**config.mk**
```make
export PLATFORM = ihp-sg13g2
export DESIGN_NAME = iob_rom_sp_arb2
export DESIGN_NICKNAME = d
export VERILOG_FILES = /design/src/rtl/iob_rom_sp_arb2.sv
export SDC_FILE = /design/constraint.sdc
export NUM_CORES = 1
export LEC_CHECK = 0
export ABC_AREA = 1
export ABC_CLOCK_PERIOD_IN_PS = 1000
export BUFFER_PORTS_ARGS = -buffer_cell sg13g2_buf_1
export CAP_MARGIN = 40
export CORE_AREA = 20 20 83 86
export DETAILED_ROUTE_END_ITERATION = 10
export DIE_AREA = 0 0 103 106
export GPL_ROUTABILITY_DRIVEN = 0
export PLACE_DENSITY_LB_ADDON = 0.08
export SLEW_MARGIN = 30
export SYNTH_ARGS = -nofsm -noshare
export SYNTH_HDL_FRONTEND = slang
export SYNTH_SLANG_ARGS = --single-unit
export TNS_END_PERCENT = 50
```
**constraint.sdc**
```tcl
create_clock -name clk_i -period 1 [get_ports clk_i]
set_input_delay 0.2 -clock clk_i [delete_from_list [all_inputs] [get_ports clk_i]]
set_output_delay 0.2 -clock clk_i [all_outputs]
set_load 0.05 [all_outputs]
```
**src/rtl/iob_rom_sp_arb2.sv**
```systemverilog
// Purpose: two-requester round-robin arbiter with bounded burst hold in front of one single-port sync ROM.
// Latency: grant/ready combinational in the request cycle; response pulse exactly 1 cycle after grant.
// Backpressure: requests stall via ready; no response backpressure (requester must take data on rsp valid).
//
// Ports:
//   clk_i, arst_i                      clock, asynchronous active-high reset
//   req{0,1}_valid_i / _addr_i         read requests from the two masters
//   req{0,1}_ready_o                   request accepted this cycle (at most one high)
//   rsp{0,1}_valid_o                   one-cycle read-data-valid pulse to the granted master
//   rsp_data_o                         shared read data, straight from the ROM
//   rom_en_o, rom_addr_o, rom_r_data_i ROM side (1-cycle read latency)
module iob_rom_sp_arb2 #(
    parameter int ADDR_W    = 10,
    parameter int DATA_W    = 32,
    parameter int MAX_BURST = 4
) (
    input  logic              clk_i,
    input  logic              arst_i,
    input  logic              req0_valid_i,
    input  logic [ADDR_W-1:0] req0_addr_i,
    output logic              req0_ready_o,
    output logic              rsp0_valid_o,
    input  logic              req1_valid_i,
    input  logic [ADDR_W-1:0] req1_addr_i,
    output logic              req1_ready_o,
    output logic              rsp1_valid_o,
    output logic [DATA_W-1:0] rsp_data_o,
    output logic              rom_en_o,
    output logic [ADDR_W-1:0] rom_addr_o,
    input  logic [DATA_W-1:0] rom_r_data_i
);

    localparam int                CNT_W   = $clog2(MAX_BURST + 1);
    localparam logic [CNT_W-1:0] MAX_CNT = CNT_W'(MAX_BURST);

    typedef enum logic [1:0] {
        OWN_NONE = 2'd0,
        OWN_0    = 2'd1,
        OWN_1    = 2'd2
    } owner_e;

    owner_e           owner_q, owner_d;
    logic             last_q, last_d;    // 1 = requester 1 was granted last
    logic [CNT_W-1:0] cnt_q, cnt_d;      // consecutive grants to the current owner, saturating
    logic             rsp0_q, rsp1_q;

    logic   any_vld;
    logic   gnt1;                        // meaningful only when any_vld
    owner_e gnt_own;

    // Arbitration and next-state.
    always_comb begin
        any_vld = req0_valid_i | req1_valid_i;
        gnt1    = 1'b0;
        if (req0_valid_i && req1_valid_i) begin
            // Under contention the owner keeps the port until its burst is used up,
            // then the requester that was not granted last wins.
            if (owner_q != OWN_NONE && cnt_q < MAX_CNT) begin
                gnt1 = (owner_q == OWN_1);
            end else begin
                gnt1 = ~last_q;
            end
        end else begin
            gnt1 = req1_valid_i;
        end
        gnt_own = gnt1 ? OWN_1 : OWN_0;

        owner_d = owner_q;
        last_d  = last_q;
        cnt_d   = cnt_q;
        if (any_vld) begin
            last_d  = gnt1;
            owner_d = gnt_own;
            if (owner_q == gnt_own) begin
                cnt_d = (cnt_q == MAX_CNT) ? MAX_CNT : cnt_q + 1'b1;
            end else begin
                cnt_d = CNT_W'(1);
            end
        end else begin
            // An idle cycle ends any burst; the round-robin pointer is kept.
            owner_d = OWN_NONE;
            cnt_d   = '0;
        end
    end

    always_ff @(posedge clk_i or posedge arst_i) begin
        if (arst_i) begin
            owner_q <= OWN_NONE;
            last_q  <= 1'b1;             // requester 0 wins the first tie
            cnt_q   <= '0;
            rsp0_q  <= 1'b0;
            rsp1_q  <= 1'b0;
        end else begin
            owner_q <= owner_d;
            last_q  <= last_d;
            cnt_q   <= cnt_d;
            rsp0_q  <= any_vld & ~gnt1;
            rsp1_q  <= any_vld & gnt1;
        end
    end

    // Grant outputs are forced low while reset is held so no ROM read or
    // handshake is reported during reset.
    always_comb begin
        rom_en_o     = any_vld & ~arst_i;
        req0_ready_o = rom_en_o & ~gnt1;
        req1_ready_o = rom_en_o & gnt1;
        rom_addr_o   = '0;
        if (any_vld) begin
            rom_addr_o = gnt1 ? req1_addr_i : req0_addr_i;
        end
    end

    assign rsp0_valid_o = rsp0_q;
    assign rsp1_valid_o = rsp1_q;
    assign rsp_data_o   = rom_r_data_i;

endmodule

```
### Word level (Yosys, flattened, before mapping)

Index checks and enable logic that the tools add are counted.

| cells by class | value |
|---|---|
| $add $sub $neg | 1 |
| order comparisons | 1 |
| eq/ne operators | 3 |
| multiplexer cells | 9 |
| bitwise gates (word level) | 9 |
| reductions and logical operators | 3 |

Operators with widths:

| operator | number |
|---|---|
| 10-bit 2-to-1 mux | 2 |
| 3-bit 2-to-1 mux | 3 |
| 1-bit AND | 5 |
| 2-bit 2-to-1 mux | 2 |
| 3-bit by 1-bit adder with 3-bit output, second input constant | 1 |
| 3-bit == test, second input constant | 1 |
| 3-bit < comparator, second input constant | 1 |
| 1-bit inverter | 3 |
| 2-bit == test | 1 |
| 2-bit == test, second input constant | 1 |
| 1-bit logical AND | 2 |
| 1-bit 2-to-1 mux | 2 |
| 2-bit nonzero test | 1 |
| 1-bit OR | 1 |

| word-level totals | value |
|---|---|
| register bits | 8 |
| bits of input ports | 56 |
| output and inout bits | 47 |
| logic and storage cells | 31 |

### Longest topological paths before layout

Gate-level depths: netlist of run 1.

| logic depth | value |
|---|---|
| depth after elaboration | 8 |
| depth in mapped cells | 9 |
| mapped depth without buffers | 8 |

### Least setup slack after synthesis of run 1

OpenSTA, ideal clock, no wires.

| path | value |
|---|---|
| path kind | register -> output |
| from | reg, netlist name rsp0_valid_o |
| to | out rom_addr_o[0] |
| arrival | 1.190 ns |
| slack | -0.390 ns |
| stages on the path, launching flop included | 8 |
| buffers on the path | 1 |
| cell sequence | dfrbpq_1 -> inv_1 -> nand3_1 -> nand3_1 -> nand2_2 -> nand2_2 -> buf_4 -> o21ai_1 |

RTL lines:

| what | line | RTL |
|---|---|---|
| end, declared | 29 | `output logic [ADDR_W-1:0] rom_addr_o,` |

### Worst setup path after layout of run 1

| path | value |
|---|---|
| from | reg cnt_q[2] |
| to | out rom_addr_o[1] |

| on the way | value |
|---|---|
| longest elaborated chain between the ends | 6 |

RTL lines:

| what | line | RTL |
|---|---|---|
| start, declared | 44 | `logic [CNT_W-1:0] cnt_q, cnt_d;` |
| start signal, assigned | 96 | `cnt_q <= cnt_d;` |
| 3-bit < comparator | 58 | `if (owner_q != OWN_NONE && cnt_q < MAX_CNT) begin` |
| 1-bit logical AND | 58 |  |
| 1-bit 2-to-1 mux | 58 |  |
| 1-bit 2-to-1 mux | 55 | `if (req0_valid_i && req1_valid_i) begin` |
| 10-bit 2-to-1 mux | 110 | `rom_addr_o = gnt1 ? req1_addr_i : req0_addr_i;` |
| 10-bit 2-to-1 mux | 109 | `if (any_vld) begin` |

No other way between the ends.

==> results of run 1 <==
worst max-delay path, stage by stage (launching register included):
cell and delay [ns]:
dfrbpq_2 0.20, inv_4 0.03, nand2_2 0.05, nand2_2 0.03, nand3_1 0.09, nand2_2 0.07, nand2_2 0.07, buf_2 0.10
o21ai_1 0.13, buf_8 0.13
synthesized netlist by cell type:
master | instances | share of area, %
inv_1 | 17 | 8.9
nor2_1 | 5 | 3.5
inv_4 | 1 | 1.0
a21o_1 | 1 | 1.2
o21ai_1 | 12 | 10
nand2b_1 | 1 | 0.87
nand2_2 | 4 | 4.2
and2_1 | 1 | 0.87
nand3_1 | 4 | 3.5
nand2_1 | 14 | 9.7
buf_4 | 2 | 2.8
a21oi_1 | 3 | 2.6
buf_1 | 32 | 22
dfrbpq_1 | 6 | 28
worst max path at each step:
| stage | to | slack [ns] |
|---|---|---|
| floorplan | rom_addr_o[0] | -0.29 |
| global placement | rom_addr_o[0] | -0.06 |
| detailed placement | rom_addr_o[1] | -0.1 |
| CTS | rom_addr_o[1] | -0.26 |
| global route | rom_addr_o[4] | -0.33 |
| finish | rom_addr_o[1] | -0.25 |
power by group through the flow:
stage | logic [mW] | registers (mW) | clock network, mW
global placement | 0.370 | 0.363 | 0
finish | 0.375 | 0.358 | 0.118
detailed placement | 0.370 | 0.362 | 0
global route | 0.400 | 0.360 | 0.131
floorplan | 0.302 | 0.374 | 0
CTS | 0.376 | 0.359 | 0.120
timing repair:
action | in CTS | in global routing
pin swaps | 4 | 3
resized for setup | 2 | 2
endpoints found under the setup margin | 12 | 12
setup buffers | 2 | 1
flip-flops by register name (all words and copies together), names as in the netlist:
signal,cells
cnt_q,3
last_q,1
rsp1_valid_o,1
rsp0_valid_o,1
cell type report:
type | count | area, sq um
Fill cell | 268 | 2290
Timing Repair Buffer | 56 | 653
Multi-Input combinational cell | 45 | 396
Sequential cell | 6 | 299
Inverter | 18 | 105
Clock buffer | 3 | 27.2
logic make-up (layout without fill, tap and decap cells):
logic type	count (synthesis)	count (layout)	synth area share, %
AO/OA/AOI/OAI	16	16	14.3
buffers and inverters	52	77	35.0
flip-flops	6	6	28.2
AND/OR/NAND/NOR	29	29	22.6
routing by layer:
metal | vias to the layer above | wire [um] | GRT usage [%]
Metal1 | 336 | - | -
Metal2 | 268 | 1200 | 7.17
Metal3 | 10 | 1510 | 6.88
Metal4 | 0 | 36 | 0.184
Metal5 | - | 0 | 0
==> metrics.md, run 1 <==
| Metric | Value |
|---|---|
| Tightest Pin Transition | `0.221 ns` |
| Final setup vio count | `12` |
| Worst path required time | `0.80 ns` |
| Final Non-Filler Cells | `128` |
| Max Fanout on Critical Path | `4` |
| Crit Path Category | `reg2out` |
| Reg-to-Reg End | `cnt_q[0]$_DFF_PP0_` |
| Iteration count of the initial detailed-routing pass | `4` |
| Failing checks | `setup timing` |
| Routed Antenna Nets | `0` |
| Max_cap viols | `0` |
| Pleak | `151 nW` |
| CTS tree | `done` |
| Synth warn | `1` |
| N_taps | `0` |
| R2R setup slack | `0.08 ns` |
| Hold buffer count at CTS | `0` |
| Clk Tree Root Cell | `buf_2` |
| Die X | `103 um` |
| Max Slew Vio Count | `0` |
| Status | `finished, violations left` |
| Synth unique cells | `14` |
| Internal power | `0.580 mW` |
| Die Span Y | `106 um` |
| Placed Cells | `122` |
| Crit path launch type | `flip-flop` |
| Synth Register Bits | `6` |
| Initial Utilization | `27.6%` |
| CORE AREA | `3770 sq um` |
| HP Class | `in2reg` |
| All-Layer GR Usage | `3.55%` |
| DRC violation total after the first TritonRoute iteration | `28` |
| Post-route DRC | `0` |
| Vias per std cell | `4.80` |
| Routed wire length | `2.75 mm` |
| Gr ovfl total | `0` |
| Post-Syn Area per Cell | `10.1 sq um` |
| Design Area, Final | `1480 sq um` |
| Sw Pwr | `0.272 mW` |
| Fin worst setup slack | `-0.248 ns` |
| Clock Power Share | `13.9%` |
| Hold Crit Depth | `3` |
| Initial antenna violation count | `0` |
| Number of global-route vias before repair | `676` |
| First-pass GRT wire length | `4.05 mm` |
| Syn_nets | `159` |
| DR vias | `614` |
| Unrepaired setup endpoints after global routing | `true` |
| Post-route minimum period | `1.25 ns` |
| Worst Clk Skew | `0.00742 ns` |
| H-tree levels | `1` |
| Clk slew on worst S/H paths | `0.05 ns` |
| Slew HR | `91.2%` |
| Reg power frac | `42.1%` |
| Row count | `16` |
| Hold Path End | `cnt_q[1]$_DFF_PP0_` |
| Hold_sp | `req1_valid_i` |
| Commonest non-fill, non-tap cells in the layout | `buf_1 (38), inv_1 (16), buf_8 (14), nand2_1 (13), o21ai_1 (12)` |
| PD cells | `575 nW/um^2` |
| Worst setup path startpoint | `cnt_q[2]$_DFF_PP0_` |
| Placed instance area | `1420 sq um` |
| Die area | `10900 sq um` |
| Worst path arrival time | `1.05 ns` |
| Worst skew pair latency | `0.15 ns` |
| Synth-to-Final Area Change | `41.9%` |
| Fraction of layout cells with a size suffix above 1 | `25.8%` |
| Final worst-path cycle share | `125%` |
| Peak VDD IR | `1.87 mV` |
| CTS buffer count | `3` |
| ANT cells | `0` |
| Avg WL per Cell | `21.5 um` |
| Commonest non-fill, non-tap cell in the layout | `buf_1` |
| Total power | `0.852 mW` |
| Worst r2r src | `cnt_q[2]$_DFF_PP0_` |
| Post-Synthesis Cells | `103` |
| Reg2reg path depth | `10` |
| Post-route setup TNS | `-2.55 ns` |
| Hold Violations, Final | `0` |
| Synthesized area | `1040 sq um` |
| Final Core Density | `39.2%` |
| HPWL after DPL | `2.44 mm` |
| Fmax | `801 MHz` |
| CP Capture Type | `primary output` |
| DP Worst Slack | `-0.0966 ns` |
| Max-fanout violation count | `0` |
| Net count, final | `186` |
| Switching fraction of total power | `31.9%` |
| Comb pwr share | `44.0%` |
| # port buffers | `38` |
| Ports | `103` |
| Register area share after synthesis | `28.2%` |
| Largest net degree at the start of global routing | `9` |
| Worst hold slack | `0.300 ns` |
| CTS Buffer Depth | `2` |
| Num Clock Sinks | `6` |
(Power assumes the default switching activity.)
==> run 2: changes to the inputs <==
==> constraint.sdc (replaced) <==
create_clock -name clk_i -period 1 [get_ports clk_i]
set_input_delay 0.15 -clock clk_i [delete_from_list [all_inputs] [get_ports clk_i]]
set_output_delay 0.15 -clock clk_i [all_outputs]
set_load 0.05 [all_outputs]
==> metrics.md, run 2 (same netlist as run 1, synthesis figures left out) <==
| Metric | Value |
|---|---|
| Number of global-route vias before repair | `666 (was 676)` |
| PD cells | `574 nW/um^2 (was 575 nW/um^2)` |
| Max-fanout violation count | `0 (unchanged)` |
| H-tree levels | `1 (unchanged)` |
| Fin worst setup slack | `-0.228 ns (was -0.248 ns)` |
| Fraction of layout cells with a size suffix above 1 | `24.4% (was 25.8%)` |
| Max Fanout on Critical Path | `8 (was 4)` |
| Clk slew on worst S/H paths | `0.04 ns (was 0.05 ns)` |
| Worst path arrival time | `1.08 ns (was 1.05 ns)` |
| Worst r2r src | `cnt_q[2]$_DFF_PP0_ (unchanged)` |
| Row count | `16 (unchanged)` |
| Die X | `103 um (unchanged)` |
| CTS buffer count | `3 (unchanged)` |
| Iteration count of the initial detailed-routing pass | `2 (was 4)` |
| Post-route DRC | `0 (unchanged)` |
| Slew HR | `90.6% (was 91.2%)` |
| HPWL after DPL | `2.34 mm (was 2.44 mm)` |
| Multi-input logic area | `388 sq um (was 396 sq um)` |
| Die area | `10900 sq um (unchanged)` |
| Routed Antenna Nets | `0 (unchanged)` |
| Num Clock Sinks | `6 (unchanged)` |
| Vias per std cell | `5.06 (was 4.80)` |
| Unrepaired setup endpoints after global routing | `true (unchanged)` |
| Die Span Y | `106 um (unchanged)` |
| All-Layer GR Usage | `3.55% (unchanged)` |
| Crit Path Category | `reg2out (unchanged)` |
| CP Capture Type | `primary output (unchanged)` |
| Crit path launch type | `flip-flop (unchanged)` |
| # port buffers | `38 (unchanged)` |
| Peak VDD IR | `1.98 mV (was 1.87 mV)` |
| Gr ovfl total | `0 (unchanged)` |
| Fmax | `814 MHz (was 801 MHz)` |
| Net count, final | `185 (was 186)` |
| DR vias | `643 (was 614)` |
| Tightest Pin Transition | `0.237 ns (was 0.221 ns)` |
| Hold buffer count at CTS | `0 (unchanged)` |
| Initial Utilization | `27.6% (unchanged)` |
| # fillers | `259 (was 268)` |
| Max reg flops | `3 (unchanged)` |
| Reg-to-Reg End | `cnt_q[2]$_DFF_PP0_ (was cnt_q[0]$_DFF_PP0_)` |
| Commonest non-fill, non-tap cells in the layout | `buf_1 (38), inv_1 (15), buf_8 (15), nand2_1 (14), o21ai_1 (12) (was buf_1 (38), inv_1 (16), buf_8 (14), nand2_1 (13), o21ai_1 (12))` |
| Clk Tree Root Cell | `buf_2 (unchanged)` |
| Worst skew pair latency | `0.14 ns (was 0.15 ns)` |
| Initial antenna violation count | `0 (unchanged)` |
| Commonest non-fill, non-tap cell in the layout | `buf_1 (unchanged)` |
| Reg2reg path depth | `10 (unchanged)` |
| Worst Clk Skew | `0.00106 ns (was 0.00742 ns)` |
| Max Slew Vio Count | `0 (unchanged)` |
| Hold Violations, Final | `0 (unchanged)` |
| Final worst-path cycle share | `123% (was 125%)` |
| Post-route minimum period | `1.23 ns (was 1.25 ns)` |
| Routed wire length | `2.67 mm (was 2.75 mm)` |
| ANT cells | `0 (unchanged)` |
| Worst setup path startpoint | `cnt_q[2]$_DFF_PP0_ (unchanged)` |
| CTS Buffer Depth | `2 (unchanged)` |
| Largest net degree at the start of global routing | `9 (unchanged)` |
| Ports | `103 (unchanged)` |
| Biggest register | `cnt_q (unchanged)` |
| HP Class | `in2reg (unchanged)` |
| CTS tree | `done (unchanged)` |
| Max_cap viols | `0 (unchanged)` |
| R2R setup slack | `0.05 ns (was 0.08 ns)` |
| First-pass GRT wire length | `4.19 mm (was 4.05 mm)` |
| CP endpoint | `rom_addr_o[2] (was rom_addr_o[1])` |
| Status | `finished, violations left (unchanged)` |
| Total power | `0.850 mW (was 0.852 mW)` |
| Final setup vio count | `12 (unchanged)` |
| Failing checks | `setup timing (unchanged)` |
| Synth-to-Final Area Change | `41.9% (unchanged)` |
| N_taps | `0 (unchanged)` |
| DP Worst Slack | `-0.0548 ns (was -0.0966 ns)` |
| Pleak | `155 nW (was 151 nW)` |
| Avg WL per Cell | `21.0 um (was 21.5 um)` |
| DRC violation total after the first TritonRoute iteration | `26 (was 28)` |
| Worst path required time | `0.85 ns (was 0.80 ns)` |
| CORE AREA | `3770 sq um (unchanged)` |
| Register area | `299 sq um (unchanged)` |
-- run 2: changes by cell type in the layout (fill, tap and decap cells not counted) --
cell,delta
nor2_1,+1
inv_1,-1
nor2_2,-1
nand2_2,-1
inv_2,+1
buf_8,+1
buf_2,-2
nand2_1,+1
-- run 2: metal layers --
layer / up-vias / GRT usage [%] / wire [um] / part of all wire, %
Metal3: 12 / 6.55 / 1480 / 56
Metal4: 0 / 0.184 / 44 / 1.6
Metal5: - / 0 / 0 / 0
Metal1: 332 / - / - / -
Metal2: 299 / 7.63 / 1140 / 43
-- run 2: area by class of cell --
class / instances / share of cell area (%)
Inverter: 18 / 7.23
Timing Repair Buffer: 55 / 44.5
Sequential cell: 6 / 20.2
Multi-Input combinational cell: 45 / 26.2
Clock buffer: 3 / 1.84
-- run 2: through the flow --
| stage | cell area (sq um) | std cells | hold slack (ns) | setup TNS [ns] | util (%) |
|---|---|---|---|---|---|
| after floorplan | 1050 | 103 | 0.276 | -2.39 | - |
| after global placement | 1370 | 119 | 0.300 | -0.138 | 36.4 |
| after detailed placement | 1370 | 119 | 0.300 | -0.403 | 36.4 |
| after CTS | 1430 | 125 | 0.247 | -2.35 | 37.8 |
| after global routing | 1480 | 127 | 0.251 | -3.76 | 39.2 |
| final | 1480 | 127 | 0.245 | -2.52 | 39.2 |
-- run 2: repair_timing --
item / in CTS / in global routing
pin swaps: 2 / 5
endpoints found under the setup margin: 12 / 12
gates resized for setup: 2 / 3
setup buffers: 3 / 2
-- run 2: where the power goes --
group / internal (mW) / switching [mW]
logic: 0.175 / 0.204
clock network: 0.0588 / 0.0529
registers: 0.350 / 0.00910
-- run 2: worst min-delay path by stage --
stage	slack [ns]	cells past startpoint	endpoint	from
after floorplan	0.28	2	cnt_q[1]$_DFF_PP0_	req1_valid_i
after global placement	0.30	0	rsp_data_o[13]	rom_r_data_i[13]
after detailed placement	0.30	0	rsp_data_o[13]	rom_r_data_i[13]
after CTS	0.25	3	cnt_q[1]$_DFF_PP0_	req1_valid_i
after global routing	0.25	3	cnt_q[1]$_DFF_PP0_	req1_valid_i
final	0.25	3	cnt_q[1]$_DFF_PP0_	req1_valid_i
-- run 2: critical path: stages, from the launching register on --
cell and delay, ns:
dfrbpq_2 0.19, inv_4 0.03, nand2_2 0.05, nand2_2 0.03, nand3_1 0.12, nand2_2 0.07, nand2_2 0.07, buf_4 0.11
o21ai_1 0.14, buf_8 0.13
==> run 3: changes to the inputs <==
Settings changed: ABC_AREA 1 to not set.
==> metrics.md, run 3 <==
| Metric | Value |
|---|---|
| Status | `finished, violations left (unchanged)` |
| Failing checks | `setup timing (unchanged)` |
| Num Clock Sinks | `6 (unchanged)` |
| Vias per std cell | `4.91 (was 5.06)` |
| Initial Utilization | `29.3% (was 27.6%)` |
| ANT cells | `0 (unchanged)` |
| All-Layer GR Usage | `3.78% (was 3.55%)` |
| Row count | `16 (unchanged)` |
| Iteration count of the initial detailed-routing pass | `4 (was 2)` |
| Fin worst setup slack | `-0.238 ns (was -0.228 ns)` |
| CTS buffer count | `3 (unchanged)` |
| Hold_sp | `req1_valid_i (unchanged)` |
| Total power | `0.827 mW (was 0.850 mW)` |
| CTS Buffer Depth | `2 (unchanged)` |
| Synth unique cells | `21 (was 14)` |
| Max Slew Vio Count | `0 (unchanged)` |
| Post-Syn Area per Cell | `11.0 sq um (was 10.1 sq um)` |
| Post-Synthesis Cells | `101 (was 103)` |
| Design Area, Final | `1540 sq um (was 1480 sq um)` |
| Synth warn | `1 (unchanged)` |
| Commonest cells post-synth | `buf_1 (32), inv_1 (16), a21o_1 (12) (was buf_1 (32), inv_1 (17), nand2_1 (14))` |
| Net count, final | `184 (was 185)` |
| Clk slew on worst S/H paths | `0.04 ns (about the same)` |
| CORE AREA | `3770 sq um (unchanged)` |
| HPWL after DPL | `2.46 mm (was 2.34 mm)` |
| Max_cap viols | `0 (unchanged)` |
| DR vias | `624 (was 643)` |
| Synthesized area | `1110 sq um (was 1040 sq um)` |
| Max reg flops | `3 (unchanged)` |
| Commonest non-fill, non-tap cell in the layout | `buf_1 (unchanged)` |
| Most frequent cell after synthesis | `buf_1 (unchanged)` |
| Crit Path Category | `reg2out (unchanged)` |
| Biggest register | `cnt_q (unchanged)` |
| Ports | `103 (unchanged)` |
| # fillers | `255 (was 259)` |
| Post-route DRC | `0 (unchanged)` |
| Largest net degree at the start of global routing | `8 (was 9)` |
| Gr ovfl total | `0 (unchanged)` |
| Worst path arrival time | `1.09 ns (was 1.08 ns)` |
| Clk Tree Root Cell | `buf_2 (unchanged)` |
| Routed Antenna Nets | `0 (unchanged)` |
| Final setup vio count | `12 (unchanged)` |
| Max Fanout on Critical Path | `7 (was 8)` |
| Yosys top cell area share | `26.6% (was 28.2%)` |
| Worst skew pair latency | `0.15 ns (was 0.14 ns)` |
| Initial antenna violation count | `0 (unchanged)` |
| Reg-to-Reg End | `last_q$_DFFE_PP1P_ (was cnt_q[2]$_DFF_PP0_)` |
| H-tree levels | `1 (unchanged)` |
| Peak VDD IR | `1.95 mV (was 1.98 mV)` |
| Hold Path End | `rsp1_valid_o$_DFF_PP0_ (was cnt_q[1]$_DFF_PP0_)` |
| Synth-to-Final Area Change | `38.9% (was 41.9%)` |
| Worst r2r src | `cnt_q[2]$_DFF_PP0_ (unchanged)` |
| Worst hold slack | `0.284 ns (was 0.245 ns)` |
| Dominant synthesized flop cell | `dfrbpq_1 (unchanged)` |
| # port buffers | `38 (unchanged)` |
| Syn_nets | `157 (was 159)` |
| Hold Crit Depth | `4 (was 3)` |
| Die X | `103 um (unchanged)` |
| Largest cells by area after synthesis | `dfrbpq_1 (27%), buf_1 (21%), a21o_1 (14%) (was dfrbpq_1 (28%), buf_1 (22%), o21ai_1 (10%))` |
| Synth Register Bits | `6 (unchanged)` |
| Worst Clk Skew | `0.00651 ns (was 0.00106 ns)` |
| Hold Violations, Final | `0 (unchanged)` |
| Placed instance area | `1480 sq um (was 1370 sq um)` |
| DRC violation total after the first TritonRoute iteration | `21 (was 26)` |
| Register area | `299 sq um (unchanged)` |
| Crit path launch type | `flip-flop (unchanged)` |
| Pleak | `149 nW (was 155 nW)` |
| Post-route minimum period | `1.24 ns (was 1.23 ns)` |
| CP Capture Type | `primary output (unchanged)` |
| Die Span Y | `106 um (unchanged)` |
| Routed wire length | `2.74 mm (was 2.67 mm)` |
| Avg WL per Cell | `21.6 um (was 21.0 um)` |
| Fmax | `808 MHz (was 814 MHz)` |
| Slew HR | `90.8% (was 90.6%)` |
| Final Core Density | `40.7% (was 39.2%)` |
| Hold buffer count at CTS | `0 (unchanged)` |
| Worst path required time | `0.85 ns (about the same)` |
| Cell accounting for the most synthesized area | `dfrbpq_1 (unchanged)` |
| N_taps | `0 (unchanged)` |
| Number of global-route vias before repair | `714 (was 666)` |
| Reg2reg path depth | `5 (was 10)` |
| Die area | `10900 sq um (unchanged)` |
| Commonest non-fill, non-tap cells in the layout | `buf_1 (42), inv_1 (16), buf_8 (12), nor3_1 (9), a21o_2 (9) (was buf_1 (38), inv_1 (15), buf_8 (15), nand2_1 (14), o21ai_1 (12))` |
| Max-fanout violation count | `0 (unchanged)` |
| Tightest Pin Transition | `0.231 ns (was 0.237 ns)` |
| First-pass GRT wire length | `4.49 mm (was 4.19 mm)` |
| Fraction of layout cells with a size suffix above 1 | `27.6% (was 24.4%)` |
| Unrepaired setup endpoints after global routing | `true (unchanged)` |
| Register area share after synthesis | `26.6% (was 28.2%)` |
| Final worst-path cycle share | `124% (was 123%)` |
| R2R setup slack | `0.09 ns (was 0.05 ns)` |
| Multi-input logic area | `499 sq um (was 388 sq um)` |
| CTS tree | `done (unchanged)` |
| HP Class | `in2reg (unchanged)` |
| PD cells | `538 nW/um^2 (was 574 nW/um^2)` |
run 3: changes by cell type after synthesis, moves of 3 or more:
cell | previous run | this run
nand2_1 | 14 | 1
a21o_1 | 1 | 12
nor3_1 | 0 | 11
o21ai_1 | 12 | 2
nand2_2 | 4 | 0
nand3_1 | 4 | 1
run 3: how the worst max path moves through the flow:
stage / start / end / slack [ns]
finish: cnt_q[2]$_DFF_PP0_ / rom_addr_o[2] / -0.24
global route: cnt_q[2]$_DFF_PP0_ / rom_addr_o[2] / -0.36
CTS: cnt_q[2]$_DFF_PP0_ / rom_addr_o[2] / -0.27
detailed placement: cnt_q[2]$_DFF_PP0_ / rom_addr_o[2] / -0.11
global placement: cnt_q[2]$_DFF_PP0_ / rom_addr_o[1] / -0.06
floorplan: rsp1_valid_o$_DFF_PP0_ / rom_addr_o[0] / -0.08
run 3: final cells by class:
class	instances	area share, %
sequential	6	19.5
clock buffer	4	2.24
multi-input combinational	44	32.5
inverter	16	5.67
timing repair buffer	57	40.1
run 3: cell families (layout without fill, tap and decap cells):
kind of cell / Yosys count / after routing / synth area share (%)
simple gates: 24 / 24 / 19.7
xor+xnor: 2 / 2 / 2.62
compound gates: 18 / 18 / 19.3
buf+inv: 51 / 77 / 31.8
flops: 6 / 6 / 26.6
run 3: power by group:
part | switching, mW | internal [mW] | total, mW
Clock | 0.0551 | 0.0701 | 0.125
Combinational | 0.181 | 0.165 | 0.346
Sequential | 0.00837 | 0.347 | 0.356
run 3: worst max-delay path, stage by stage (launching register included):
cell	delay, ns
dfrbpq_2	0.20
nand2b_1	0.09
a221oi_1	0.19
buf_2	0.17
nor3_1	0.06
a21o_2	0.14
buf_8	0.09
run 3: metrics by stage:
step	worst slack, ns	TNS, ns	cells
5_1_grt	-0.363	-3.78	127
4_1_cts	-0.270	-2.84	127
3_5_place_dp	-0.108	-0.862	122
6_report	-0.238	-2.40	127
2_1_floorplan	-0.0830	-0.784	101
3_3_place_gp	-0.0623	-0.481	122
run 3: timing repair:
action | in CTS | in global routing
gates resized for setup | 2 | 2
pin swaps | 1 | 2
setup buffers | 1 | 0
hold endpoints to repair | 0 | 0
setup endpoints to repair | 12 | 13
run 3: metal layers:
metal | GRT usage [%] | vias to the layer above | wire [um]
Metal2 | 8.51 | 264 | 1340
Metal3 | 6.55 | 14 | 1370
Metal1 | - | 346 | -
Metal5 | 0 | - | 0
Metal4 | 0.368 | 0 | 36
